[src/rtl/hiscore_pkg.sv]
// Shared definitions between the hiscore ioctl host and its NVRAM consumer.
// Holds the transfer indices and the host sequencer state encoding.
package hiscore_pkg;

    localparam logic [7:0] INDEX_CONFIG = 8'd3;
    localparam logic [7:0] INDEX_DUMP   = 8'd4;

    typedef enum logic [3:0] {
        ST_IDLE,
        ST_DL_OPEN,
        ST_DL_WAIT,
        ST_DL_WR,
        ST_DL_GAP,
        ST_UL_OPEN,
        ST_UL_SETTLE,
        ST_UL_OUT,
        ST_CLOSE
    } host_state_t;

endpackage

[src/rtl/hiscore_ioctl_timer.sv]
// Load/decrement/zero counter for the write-gap and upload-settle phases.
// Zero flag is combinational from the count; a load takes effect on the next edge.
module hiscore_ioctl_timer #(
    parameter int WIDTH = 3
) (
    input  logic             clk,
    input  logic             reset_n,
    input  logic             load,
    input  logic [WIDTH-1:0] load_val,
    output logic             zero
);

    logic [WIDTH-1:0] count;

    always_ff @(posedge clk or negedge reset_n) begin
        if (!reset_n) begin
            count <= '0;
        end else if (load) begin
            count <= load_val;
        end else if (count != '0) begin
            count <= count - WIDTH'(1);
        end
    end

    assign zero = (count == '0);

endmodule

[src/rtl/hiscore_ioctl_host.sv]
// Host side of the hiscore ioctl port: streams bytes into ioctl_wr strobes or walks ioctl_addr back out.
// Download 1 byte / (2+WR_GAP) cycles, upload 1 byte / (UL_SETTLE+1); stalls on s_valid low or m_ready low.
module hiscore_ioctl_host
    import hiscore_pkg::*;
#(
    parameter int ADDR_WIDTH = 25,
    parameter int WR_GAP     = 3,
    parameter int UL_SETTLE  = 4
) (
    input  logic                  clk,
    input  logic                  reset_n,
    input  logic                  cmd_valid,
    output logic                  cmd_ready,
    input  logic                  cmd_upload,
    input  logic [7:0]            cmd_index,
    input  logic [ADDR_WIDTH-1:0] cmd_length,
    input  logic                  abort,
    input  logic [7:0]            s_data,
    input  logic                  s_valid,
    output logic                  s_ready,
    output logic [7:0]            m_data,
    output logic                  m_valid,
    input  logic                  m_ready,
    output logic                  ioctl_download,
    output logic                  ioctl_upload,
    output logic                  ioctl_wr,
    output logic [ADDR_WIDTH-1:0] ioctl_addr,
    output logic [7:0]            ioctl_dout,
    output logic [7:0]            ioctl_index,
    input  logic [7:0]            ioctl_din,
    output logic                  busy,
    output logic                  done,
    output logic                  aborted
);

    localparam int TMAX = (WR_GAP > UL_SETTLE) ? WR_GAP : UL_SETTLE;
    localparam int TW   = (TMAX < 2) ? 1 : $clog2(TMAX + 1);
    localparam logic [TW-1:0] GAP_LOAD    = TW'((WR_GAP > 0) ? WR_GAP - 1 : 0);
    localparam logic [TW-1:0] SETTLE_LOAD = TW'((UL_SETTLE > 0) ? UL_SETTLE - 1 : 0);

    host_state_t           state;
    host_state_t           state_nxt;
    logic                  ready_q;
    logic                  aborted_q;
    logic [ADDR_WIDTH-1:0] len_q;
    logic                  len_zero;
    logic                  last_byte;

    logic                  accept;
    logic                  dl_take;
    logic                  ul_take;
    logic                  addr_inc;
    logic                  abort_close;
    logic                  tmr_load;
    logic [TW-1:0]         tmr_val;
    logic                  tmr_zero;

    assign len_zero  = (len_q == '0);
    assign last_byte = (ioctl_addr == (len_q - ADDR_WIDTH'(1)));

    hiscore_ioctl_timer #(
        .WIDTH (TW)
    ) u_timer (
        .clk      (clk),
        .reset_n  (reset_n),
        .load     (tmr_load),
        .load_val (tmr_val),
        .zero     (tmr_zero)
    );

    always_ff @(posedge clk or negedge reset_n) begin
        if (!reset_n) begin
            state <= ST_IDLE;
        end else begin
            state <= state_nxt;
        end
    end

    always_comb begin
        state_nxt   = state;
        accept      = 1'b0;
        dl_take     = 1'b0;
        ul_take     = 1'b0;
        addr_inc    = 1'b0;
        abort_close = 1'b0;
        tmr_load    = 1'b0;
        tmr_val     = '0;
        case (state)
            ST_IDLE: begin
                if (cmd_valid && ready_q) begin
                    accept    = 1'b1;
                    state_nxt = cmd_upload ? ST_UL_OPEN : ST_DL_OPEN;
                end
            end
            ST_DL_OPEN: begin
                if (len_zero) begin
                    state_nxt = ST_CLOSE;
                end else if (abort) begin
                    state_nxt   = ST_CLOSE;
                    abort_close = 1'b1;
                end else begin
                    state_nxt = ST_DL_WAIT;
                end
            end
            ST_DL_WAIT: begin
                if (abort) begin
                    state_nxt   = ST_CLOSE;
                    abort_close = 1'b1;
                end else if (s_valid) begin
                    dl_take   = 1'b1;
                    state_nxt = ST_DL_WR;
                end
            end
            ST_DL_WR: begin
                // The strobe is already on the pins this cycle, so a late abort only skips what follows.
                if (last_byte) begin
                    state_nxt = ST_CLOSE;
                end else if (abort) begin
                    state_nxt   = ST_CLOSE;
                    abort_close = 1'b1;
                end else if (WR_GAP == 0) begin
                    addr_inc  = 1'b1;
                    state_nxt = ST_DL_WAIT;
                end else begin
                    tmr_load  = 1'b1;
                    tmr_val   = GAP_LOAD;
                    state_nxt = ST_DL_GAP;
                end
            end
            ST_DL_GAP: begin
                if (abort) begin
                    state_nxt   = ST_CLOSE;
                    abort_close = 1'b1;
                end else if (tmr_zero) begin
                    addr_inc  = 1'b1;
                    state_nxt = ST_DL_WAIT;
                end
            end
            ST_UL_OPEN: begin
                if (len_zero) begin
                    state_nxt = ST_CLOSE;
                end else if (abort) begin
                    state_nxt   = ST_CLOSE;
                    abort_close = 1'b1;
                end else begin
                    tmr_load  = 1'b1;
                    tmr_val   = SETTLE_LOAD;
                    state_nxt = ST_UL_SETTLE;
                end
            end
            ST_UL_SETTLE: begin
                if (abort) begin
                    state_nxt   = ST_CLOSE;
                    abort_close = 1'b1;
                end else if (tmr_zero) begin
                    ul_take   = 1'b1;
                    state_nxt = ST_UL_OUT;
                end
            end
            ST_UL_OUT: begin
                // A completing final handshake wins over a simultaneous abort.
                if (m_ready && last_byte) begin
                    state_nxt = ST_CLOSE;
                end else if (abort) begin
                    state_nxt   = ST_CLOSE;
                    abort_close = 1'b1;
                end else if (m_ready) begin
                    addr_inc  = 1'b1;
                    tmr_load  = 1'b1;
                    tmr_val   = SETTLE_LOAD;
                    state_nxt = ST_UL_SETTLE;
                end
            end
            ST_CLOSE: begin
                state_nxt = ST_IDLE;
            end
            default: begin
                state_nxt = ST_IDLE;
            end
        endcase
    end

    // ioctl_index is only reloaded on accept so the consumer can still read it after the window falls.
    always_ff @(posedge clk or negedge reset_n) begin
        if (!reset_n) begin
            ready_q     <= 1'b0;
            aborted_q   <= 1'b0;
            len_q       <= '0;
            ioctl_index <= '0;
            ioctl_addr  <= '0;
            ioctl_dout  <= '0;
            m_data      <= '0;
        end else begin
            ready_q   <= (state_nxt == ST_IDLE);
            aborted_q <= abort_close;
            if (accept) begin
                len_q       <= cmd_length;
                ioctl_index <= cmd_index;
                ioctl_addr  <= '0;
            end else if (addr_inc) begin
                ioctl_addr <= ioctl_addr + ADDR_WIDTH'(1);
            end
            if (dl_take) begin
                ioctl_dout <= s_data;
            end
            if (ul_take) begin
                m_data <= ioctl_din;
            end
        end
    end

    assign cmd_ready      = ready_q;
    assign busy           = (state != ST_IDLE);
    assign done           = (state == ST_CLOSE);
    assign aborted        = aborted_q;
    assign ioctl_wr       = (state == ST_DL_WR);
    assign ioctl_download = (state == ST_DL_OPEN) || (state == ST_DL_WAIT) ||
                            (state == ST_DL_WR)   || (state == ST_DL_GAP);
    assign ioctl_upload   = (state == ST_UL_OPEN) || (state == ST_UL_SETTLE) || (state == ST_UL_OUT);
    assign s_ready        = (state == ST_DL_WAIT) && !abort;
    assign m_valid        = (state == ST_UL_OUT);

    assert property (@(posedge clk) disable iff (!reset_n) !(ioctl_download && ioctl_upload));
    assert property (@(posedge clk) disable iff (!reset_n) ioctl_wr |-> ioctl_download);

endmodule

[config.mk]
export PLATFORM = ihp-sg13g2
export DESIGN_NAME = hiscore_ioctl_host
export DESIGN_NICKNAME = d
export VERILOG_FILES = /design/src/rtl/hiscore_pkg.sv /design/src/rtl/hiscore_ioctl_timer.sv /design/src/rtl/hiscore_ioctl_host.sv
export SDC_FILE = /design/constraint.sdc
export NUM_CORES = 1
export LEC_CHECK = 0
export BUFFER_PORTS_ARGS = -buffer_cell sg13g2_buf_2
export CORE_ASPECT_RATIO = 1.2
export CORE_MARGIN = 35
export CORE_UTILIZATION = 45
export CTS_CLUSTER_SIZE = 8
export DETAILED_ROUTE_END_ITERATION = 10
export HOLD_SLACK_MARGIN = 0.08
export PLACE_DENSITY = 0.73
export SKIP_CTS_REPAIR_TIMING = 1
export SYNTH_ARGS = -nofsm -noshare
export SYNTH_HDL_FRONTEND = slang
export SYNTH_SLANG_ARGS = --single-unit
[constraint.sdc]
create_clock -name clk -period 1.8 [get_ports clk]
set_input_delay 0.09 -clock clk [delete_from_list [all_inputs] [get_ports clk]]
set_output_delay 0.09 -clock clk [all_outputs]
set_load 0.1 [all_outputs]
==> metrics.md, run 1 <==
| Metric | Value |
|---|---|
| Final core occ | 0.665 |
| FF-to-FF path depth | 13 |
| Total global routing overflow | 0 |
| Final setup fails | 32 |
| # IOs | 114 |
| Crit-path cells | buf_8, or4_1, nor4_2, and4_1, nor3_2, nor4_2, nand4_1, a22oi_1, buf_2, buf_8, buf_1, mux2_1, inv_1 |
| Vias in the first global route | 4590 |
| Finished Layout Cells | 787 |
| CTS buffer count | 17 |
| Area post-placement | 10300 um^2 |
| Setup TNS | -6.46 ns |
| Slew @ Worst Pin | 0.280 ns |
| Worst skew pair latency | 0.30 ns |
| Total GRT Usage | 0.0658 |
| Maximum VDD drop | 27.3 mV |
| Area occupied by multi-input gates | 4190 um^2 |
| Fin worst setup slack | -0.264 ns |
| # Taps | 0 |
| Initial core utilization | 0.466 |
| Total Routed Length | 23.4 mm |
| First-pass GRT wire length | 32.5 mm |
| Max-fanout violation count | 1 |
| Clock Pin Slew Worst Setup and Hold Paths | 0.03 ns |
| Max Cap Viol | 0 |
| Avg Inst Size Synth | 17.6 um^2 |
| Register Area | 4100 um^2 |
| CTS Sinks | 83 |
| Gpl congestion | 0.557 |
| Total power | 9.19 mW |
| Initial DRC count | 218 |
| Synth Register Bits | 83 |
| CTS max path bufs | 2 |
| Top FF cell, synth | dfrbpq_1 |
| Post-route cell area | 12400 um^2 |
| CTS root buf | buf_8 |
| Hold Vio Cnt, Final | 0 |
| Syn Inst Count | 491 |
| Worst Path Max Fanout | 7 |
| Initial antenna violation count | 0 |
| LEAKAGE | 498 nW |
| DRC violations left | 0 |
| Pins Over Slew Limit | 0 |
| Min Tclk post-route | 2.06 ns |
| Vias/cell | 6.02 |
| Chip width | 197 um |
| Metal2 wire length | 12.6 mm |
| Full die area | 43700 um^2 |
| Critical path class | register to register |
| Vias | 4740 |
| Hold WC Path Type | input pin to register |
| CP Capture Type | register |
| Clock H-tree levels | 4 |
| Layout cell share with drive strength beyond 1 | 0.269 |
| Failing checks | max-fanout violations, negative setup slack |
| DR WL/cell | 29.8 um |
| Core ar. | 18600 um^2 |
| Slew headroom | 0.888 |
| Final Skew | 0.00771 ns |
| Die height | 222 um |
| Routed Antenna Nets | 0 |
| Pwr Density | 742 nW/um^2 |
| CTS tree | done |
| Sequential cell area fraction in the yosys report | 0.469 |
| Row count | 39 |
| RSZ-0062 raised after global routing | yes |
| Hold Path Cell Cnt | 4 |
| Syn Std Cell Area | 8670 um^2 |
| Status | complete, but fails checks |
| # fillers | 865 |
| Data arrival, critical path | 2.25 ns |
| Fmax | 485 MHz |
| Final net count | 830 |
| Metal4 wire len | 852 um |
| DRT Pass-1 Iters | 4 |
| Syn_nets | 547 |
| IO buf count | 113 |
| Synth warn | 1 |
| Area growth from synthesis to layout | 42.9% |
| Placed Instances | 692 |
| Startpoint Class | register |
| Metal3 wire length | 9.98 mm |
| Yosys cell types | 36 |
| Period utilization | 1.15 |
| Slowest-stage cell, CP | or4_1 |
| Diodes inserted | 0 |
| Crit path required time | 1.98 ns |
| Pin count of the biggest net entering global routing | 17 |
| Hpwl dp | 17.6 mm |
| CP max stage delay | 0.25 ns |
-- per-stage QoR --
stage                     setup slack (ns)  hold WS [ns]
after floorplan                     -0.158         0.186
after global placement              -0.258         0.255
after detailed placement            -0.372         0.268
after CTS                           -0.401       -0.0512
after global routing                -0.397        0.0915
final                               -0.264        0.0954
-- layout by cell type, fill, tap and decap left out, types with 16 or more instances in the layout --
| master | netlist | routed |
|---|---|---|
| buf_8 | 4 | 16 |
| dlygate4sd3_1 | 0 | 51 |
| nand3_1 | 22 | 22 |
| mux2_1 | 57 | 57 |
| dfrbpq_2 | 0 | 16 |
| nor2_1 | 33 | 25 |
| nand2b_1 | 17 | 17 |
| a21oi_1 | 26 | 24 |
| o21ai_1 | 34 | 34 |
| buf_1 | 19 | 113 |
| nand2_1 | 26 | 24 |
| buf_16 | 1 | 16 |
| inv_1 | 19 | 32 |
| buf_2 | 10 | 122 |
| dfrbpq_1 | 83 | 67 |
-- final cells by class --
cell class | count | share of cell area
clock buffer | 19 | 0.0617
clock inverter | 13 | 0.00572
inverter | 19 | 0.00835
multi-input combinational | 350 | 0.338
sequential | 83 | 0.331
timing repair buffer | 303 | 0.255
-- cells by family after synthesis --
kind of cell              after synthesis  share of synthesized area
AOI/OAI and AO/OA                      72                     0.0797
xor gates and xnor gates               20                     0.0335
buffers and inverters                  58                     0.0628
DFF                                    83                      0.469
muxes                                  57                      0.119
and+or+nand+nor                       201                      0.235
-- layer usage --
layer | vias to the layer above | share of wire | GRT usage
Metal5 | - | 0 | 0
Metal4 | 0 | 0.036 | 0.00120
Metal3 | 114 | 0.43 | 0.103
Metal2 | 2228 | 0.54 | 0.166
Metal1 | 2398 | - | -
-- worst paths after layout --
check,slack (ns),from,to
max reg2reg,-0.26,len_q[8]$_DFFE_PN0P_,ioctl_addr[0]$_DFFE_PN0P_
min in group asynchronous,0.38,reset_n,len_q[12]$_DFFE_PN0P_
min,0.1,abort,u_timer.count[0]$_DFFE_PN0P_
min reg2reg,0.30,u_timer.count[2]$_DFFE_PN0P_,u_timer.count[2]$_DFFE_PN0P_
max in group asynchronous,0.88,reset_n,ioctl_index[7]$_DFFE_PN0P_
max,-0.26,len_q[8]$_DFFE_PN0P_,ioctl_addr[0]$_DFFE_PN0P_
-- worst max-delay path, delay by kind of cell, from the launching register on --
family / cells / cell delay, ns
DFF: 1 / 0.19
and+or+nand+nor: 6 / 1.07
muxes: 1 / 0.16
AOI/OAI and AO/OA: 1 / 0.10
buffers and inverters: 5 / 0.43
-- cells in the mapped netlist, types with 11 or more instances --
cell       n  area share
or4_1     11       0.018
a21oi_1   26       0.027
nor4_1    14       0.018
nand2b_1  17       0.018
buf_1     19       0.016
dfrbpq_1  83        0.47
xnor2_1   11       0.018
o21ai_1   34       0.036
nand2_1   26       0.022
mux2_1    57        0.12
inv_1     19       0.012
nand3_1   22       0.023
nor2_1    33       0.028
-- state kept, by name (all words and copies together), names as in the netlist --
signal / cells
ioctl_dout: 8
m_data: 8
ioctl_addr: 25
state: 4
cmd_ready: 1
ioctl_index: 8
aborted: 1
len_q: 25
u_timer.count: 3
-- where the power goes --
group | internal (mW) | switching (mW)
clock network | 1.36 | 0.627
registers | 3.33 | 0.257
logic | 1.36 | 2.25
total | 6.05 | 3.14
No activity file was read; power rests on OpenSTA's default activity.
==> run 2, diff against run 1 <==
Settings changed: ABC_AREA set to 1, PLACE_DENSITY 0.73 to 0.74, RECOVER_POWER set to 25.
==> metrics.md, run 2 <==
| Metric | Value |
|---|---|
| IO buf count | 113 |
| Initial DRC count | 165 |
| Full die area | 42000 um^2 |
| CTS buffer count | 17 |
| RR Startpoint | len_q[0]$_DFFE_PN0P_ |
| Hpwl dp | 16.1 mm |
| Post-synth top cells | 105 x nand2_1, 83 x dfrbpq_1, 68 x nor2_1 |
| Min Tclk post-route | 2.77 ns |
| Initial antenna violation count | 0 |
| CTS max path bufs | 2 |
| Syn_nets | 608 |
| Crit path required time | 1.97 ns |
| Fin worst setup slack | -0.969 ns |
| Area post-placement | 10200 um^2 |
| Pre-CTS setup slack | -0.917 ns |
| Commonest non-fill, non-tap cell in the layout | buf_1 |
| Pwr Density | 767 nW/um^2 |
| Share of power burned in combinational logic | 0.392 |
| CTS Sinks | 83 |
| Data arrival, critical path | 2.94 ns |
| DRT Pass-1 Iters | 4 |
| Gpl congestion | 0.562 |
| Slowest-stage cell, CP | nand4_1 |
| Slew headroom | 0.862 |
| Worst Path Max Fanout | 4 |
| Status | complete, but fails checks |
| Sw Share | 0.362 |
| # Taps | 0 |
| Total GRT Usage | 0.0629 |
| Final core occ | 0.677 |
| First-pass GRT wire length | 30.2 mm |
| Slew @ Worst Pin | 0.347 ns |
| Critical Path Most Common Cell | nand3_1 |
| Metal2 wire length | 11.7 mm |
| Synth warn | 1 |
| Post-route cell area | 12000 um^2 |
| Yosys cell types | 27 |
| Max-fanout violation count | 1 |
| Final Skew | 0.00705 ns |
| Most frequent cells in the layout | 139 x buf_1, 121 x buf_2, 97 x nand2_1 |
| Max Cap Viol | 0 |
| Diodes inserted | 0 |
| # IOs | 114 |
| Die height | 218 um |
| Top flop regs | ioctl_addr x25, len_q x25 |
| Cell taking the most area after synthesis | dfrbpq_1 |
| Core ar. | 17700 um^2 |
| Clock power frac | 0.216 |
| Failing checks | max-fanout violations, negative setup slack |
| Count leader, synth | nand2_1 |
| Synth Register Bits | 83 |
| Chip width | 193 um |
| Internal power | 5.85 mW |
| CP Capture Type | register |
| Setup TNS | -29.57 ns |
| Hold Vio Cnt, Final | 0 |
| Final net count | 921 |
| Initial core utilization | 0.463 |
| Vias/cell | 5.29 |
| Routed Antenna Nets | 0 |
| DRC violations left | 0 |
| LEAKAGE | 446 nW |
| Clock Pin Slew Worst Setup and Hold Paths | 0.03 ns |
| Syn Std Cell Area | 8170 um^2 |
| Pin count of the biggest net entering global routing | 17 |
| Row count | 38 |
| Switch Pwr | 3.32 mW |
| CTS root buf | buf_8 |
| Crit. Startpoint | len_q[0]$_DFFE_PN0P_ |
| DR WL/cell | 23.8 um |
| Vias in the first global route | 4543 |
| Crit-path cells | nor2_2, nand4_1, nor3_2, nand4_1, buf_2, nor3_2, nand4_1, nor3_2, nand3_1, nor2_2, nand3_1, nor2_2, nand3_1, nand2_1, nand2_1, nand2_1, nand3_1, buf_2, nand2_2, nor2b_2, buf_2, nor2b_2, buf_1, nand3_1 |
| Clock H-tree levels | 4 |
| Period utilization | 1.54 |
| Startpoint Class | register |
| Hold path startpoint | cmd_valid |
| Total global routing overflow | 0 |
| Total Routed Length | 20.9 mm |
| Layout cell share with drive strength beyond 1 | 0.219 |
| Area growth from synthesis to layout | 46.3% |
| Worst skew pair latency | 0.29 ns |
| Vias | 4645 |
| Final setup fails | 33 |
| Pins Over Slew Limit | 0 |
| Top cells by area, synth | dfrbpq_1 50%, nand2_1 9.3%, nor2_1 6.0%, a21oi_1 5.7%, mux2_1 5.3% |
| CTS tree | done |
| Hold WC Path Type | input pin to register |
| Maximum VDD drop | 11.2 mV |
| Sequential cell area fraction in the yosys report | 0.497 |
| Reg power frac | 0.392 |
| Critical path class | register to register |
| Avg Inst Size Synth | 14.8 um^2 |
| Top FF cell, synth | dfrbpq_1 |
| Metal4 wire len | 627 um |
| RSZ-0062 raised after global routing | yes |
| Metal3 wire length | 8.50 mm |
| Syn Inst Count | 552 |
| CP max stage delay | 0.20 ns |
| Area share of the largest cell type after synthesis | 0.497 |
| Fmax | 361 MHz |
[run 2: cell count changes in the layout (fill, tap and decap cells not counted), sizes merged, moves of 11 or more]
cell / before / now
inv: 32 / 80
nand2: 28 / 107
a21oi: 26 / 51
or4: 11 / 0
or3: 14 / 0
o21ai: 34 / 15
nor3: 10 / 24
nor2b: 5 / 20
buf: 271 / 283
mux2: 57 / 24
nor4: 19 / 2
nand2b: 17 / 3
nor2: 35 / 73
[run 2: power by group through the flow]
stage,sequential (mW),combinational (mW),clock [mW]
global route,3.64,3.89,2.09
finish,3.60,3.60,1.98
detailed placement,3.61,3.48,0
CTS,3.60,3.50,2.02
floorplan,4.63,1.49,0
global placement,3.59,3.41,0
[run 2: through the flow]
step                hold WS (ns)  total power, mW  std cells
floorplan                  0.187             6.11        552
global placement           0.268             7.01        787
detailed placement         0.269             7.10        787
CTS                      -0.0449             9.12        819
global route               0.131             9.62        878
finish                     0.136             9.17        878
[run 2: critical path: cells and delay by family, from the launching register on]
kind	cells	cell delay, ns
simple gates	20	2.04
buf+inv	4	0.42
flops	1	0.18
[run 2: final cells by class]
cell class	count	area, um^2
Multi-Input combinational cell	382	3660
Clock inverter	13	70.8
Timing Repair Buffer	314	3010
Clock buffer	19	764
Fill cell	901	5690
Inverter	67	372
Sequential cell	83	4080
[run 2: worst paths after layout]
| kind | to | depth (start not counted) | slack (ns) |
|---|---|---|---|
| max | u_timer.count[1]$_DFFE_PN0P_ | 24 | -0.97 |
| min | len_q[24]$_DFFE_PN0P_ | 4 | 0.14 |
| max reg2reg | u_timer.count[1]$_DFFE_PN0P_ | 24 | -0.97 |
| min reg2reg | u_timer.count[2]$_DFFE_PN0P_ | 2 | 0.30 |
| max in group asynchronous | len_q[18]$_DFFE_PN0P_ | 5 | 0.57 |
| min in group asynchronous | u_timer.count[1]$_DFFE_PN0P_ | 2 | 0.54 |
[run 2: cells by family (layout without fill, tap and decap cells)]
logic type	after synthesis	count (layout)	synth area share
AO/OA/AOI/OAI	69	69	0.0777
AND/OR/NAND/NOR	272	272	0.273
buffers and inverters	87	413	0.0686
multiplexers	24	24	0.0533
flip-flops	83	83	0.497
XOR/XNOR	17	17	0.0302
[run 2: metal layers]
metal   GRT usage  part of all wire
Metal5          0            0.0022
Metal4   0.000308             0.030
Metal3     0.0979              0.41
Metal2      0.159              0.56
==> run 3, diff against run 2 <==
Settings changed: PLACE_DENSITY 0.74 to 0.73, SYNTH_HIERARCHICAL set to 1.
==> metrics.md, run 3 <==
| Metric | Value |
|---|---|
| Status | complete, but fails checks |
| Failing checks | max-fanout violations, negative setup slack |
| Row count | 39 |
| Diodes inserted | 0 |
| Clock H-tree levels | 4 |
| Area growth from synthesis to layout | 47.5% |
| Worst hold slack | 0.105 ns |
| First-pass GRT wire length | 31.3 mm |
| Worst Path Max Fanout | 8 |
| Min Tclk post-route | 2.81 ns |
| Final net count | 957 |
| Post-route cell area | 12600 um^2 |
| FF-to-FF path depth | 25 |
| # fillers | 875 |
| CP Capture Type | register |
| Sequential cell area fraction in the yosys report | 0.476 |
| RR Startpoint | len_q[3]$_DFFE_PN0P_ |
| Fmax | 356 MHz |
| CTS Sinks | 83 |
| # IOs | 114 |
| Critical path class | register to register |
| Synth warn | 4 |
| Data arrival, critical path | 2.95 ns |
| Count leader, synth | nand2_1 |
| CTS buffer count | 17 |
| Total GRT Usage | 0.0635 |
| Top cells by area, synth | dfrbpq_1 48%, nand2_1 10%, mux2_1 5.1%, nand3_1 4.4%, nor2_1 4.3% |
| Syn Std Cell Area | 8540 um^2 |
| CTS tree | done |
| # Taps | 0 |
| RSZ-0062 raised after global routing | yes |
| Crit path required time | 1.94 ns |
| DRC violations left | 0 |
| Hold Vio Cnt, Final | 0 |
| Most frequent cells in the layout | 148 x buf_1, 114 x buf_2, 100 x nand2_1 |
| Cell taking the most area after synthesis | dfrbpq_1 |
| Pins Over Slew Limit | 0 |
| Area occupied by multi-input gates | 3990 um^2 |
| Initial core utilization | 0.463 |
| Commonest non-fill, non-tap cell in the layout | buf_1 |
| Yosys cell types | 28 |
| Worst R2R Setup Slack | -1.01 ns |
| Core ar. | 18500 um^2 |
| Hpwl dp | 17.2 mm |
| Layout cell share with drive strength beyond 1 | 0.242 |
| Max Cap Viol | 0 |
| Worst skew pair latency | 0.30 ns |
| Die height | 221 um |
| Startpoint Class | register |
| Total global routing overflow | 0 |
| Busiest grt layer | Metal2 |
| Metal4 Use GR | 0 |
| Final setup fails | 33 |
| Top FF cell, synth | dfrbpq_1 |
| Fin worst setup slack | -1.01 ns |
| Slew @ Worst Pin | 0.437 ns |
| Syn Inst Count | 576 |
| Full die area | 43300 um^2 |
| Final Skew | 0.00622 ns |
| Max-fanout violation count | 1 |
| Period utilization | 1.56 |
| Post-synth top cells | 120 x nand2_1, 83 x dfrbpq_1, 60 x inv_1 |
| Clock Pin Slew Worst Setup and Hold Paths | 0.03 ns |
| Maximum VDD drop | 17.4 mV |
| DRT Pass-1 Iters | 4 |
| Vias | 4906 |
| Pin count of the biggest net entering global routing | 17 |
| IO buf count | 113 |
| Routed Antenna Nets | 0 |
| Initial antenna violation count | 0 |
| GR Util Metal3 | 0.0980 |
| Slew headroom | 0.826 |
| Vias in the first global route | 4627 |
| Chip width | 196 um |
| Area share of the largest cell type after synthesis | 0.476 |
| WHS Endpoint | state[3]$_DFF_PN0_ |
| Pwr Density | 754 nW/um^2 |
| Syn_nets | 632 |
| Hold path startpoint | abort |
| Hold WC Path Type | input pin to register |
| Top flop regs | ioctl_addr x25, len_q x25 |
| Total Routed Length | 22.6 mm |
| Metal2 Use GR | 0.163 |
| Hold Path Cell Cnt | 5 |
| Avg Inst Size Synth | 14.8 um^2 |
| Register Area | 4080 um^2 |
| Synth Register Bits | 83 |
| Vias/cell | 5.38 |
| DR WL/cell | 24.8 um |
| LEAKAGE | 477 nW |
| Initial DRC count | 235 |
| CTS root buf | buf_8 |
| CTS max path bufs | 2 |
| Worst R2R End | ioctl_addr[5]$_DFFE_PN0P_ |
| Area post-placement | 10600 um^2 |
| Gpl congestion | 0.570 |
run 3: changes by cell type in the layout (fill, tap and decap cells not counted), moves of 6 or more:
cell      change
nor3_1        -8
nand2b_1     +15
nand3_1       +9
buf_1         +9
a21oi_1      -11
buf_16        +6
o21ai_1      +14
inv_1         -6
nor2b_1      -10
nor2_1       -14
buf_2         -7
nand2_2      +31
run 3: final cells by class:
cell class / instances / share of cell area
tie: 1 / 0.000576
timing repair buffer: 325 / 0.264
sequential: 83 / 0.323
multi-input combinational: 410 / 0.316
inverter: 63 / 0.0302
clock inverter: 13 / 0.00562
clock buffer: 17 / 0.0595
run 3: power breakdown:
| part | internal, mW | switching, mW | total (mW) |
|---|---|---|---|
| sequential | 3.36 | 0.257 | 3.62 |
| clock | 1.35 | 0.615 | 1.97 |
| combinational | 1.34 | 2.58 | 3.91 |
run 3: cell families after synthesis:
kind of cell / share of synthesized area
xor gates and xnor gates: 0.0323
buffers and inverters: 0.0709
and+or+nand+nor: 0.294
muxes: 0.0510
AOI/OAI and AO/OA: 0.0750
other: 0.000850
DFF: 0.476
run 3: metrics by stage:
stage	TNS (ns)	cells	utilization	setup slack (ns)	power, mW
after floorplan	-20.70	576	-	-0.826	6.17
after global placement	-23.45	825	0.574	-0.777	7.10
after detailed placement	-29.14	825	0.574	-0.970	7.19
after CTS	-30.02	855	0.618	-0.987	9.18
after global routing	-39.91	912	0.682	-1.29	9.92
final	-30.98	912	0.682	-1.01	9.50
run 3: worst max path at each step:
stage,startpoint,end,slack (ns),cells past startpoint
final,len_q[3]$_DFFE_PN0P_,ioctl_addr[5]$_DFFE_PN0P_,-1.01,25
after global placement,len_q[0]$_DFFE_PN0P_,ioctl_addr[17]$_DFFE_PN0P_,-0.78,22
after CTS,len_q[4]$_DFFE_PN0P_,ioctl_addr[17]$_DFFE_PN0P_,-0.99,21
after global routing,len_q[3]$_DFFE_PN0P_,u_timer/count[1]$_DFFE_PN0P_,-1.29,24
after floorplan,ioctl_addr[1]$_DFFE_PN0P_,ioctl_addr[24]$_DFFE_PN0P_,-0.83,30
after detailed placement,len_q[4]$_DFFE_PN0P_,ioctl_addr[17]$_DFFE_PN0P_,-0.97,23
run 3: worst max-delay path: stages, from the launching register on:
cell and delay, ns:
dfrbpq_1 0.18, inv_1 0.06, nand4_1 0.19, nor3_2 0.15, nand4_1 0.20, nor3_2 0.18
nand4_1 0.13, buf_2 0.11, nor3_2 0.09, nand3_1 0.10, buf_4 0.10, nor2_2 0.07
nand2_2 0.07, nand2_1 0.06, nand2_2 0.05, nand2_1 0.04, nand3_1 0.11, nor3_2 0.12
nand3_1 0.14, nand3_1 0.11, nand2_2 0.07, buf_8 0.11, inv_16 0.04, buf_1 0.07
nand2_2 0.04, o21ai_1 0.06
run 3: per-layer routing:
metal   share of wire  routed length (um)
Metal2           0.56               12700
Metal3           0.40                9120
Metal4          0.035                 800
Metal5              0                   0
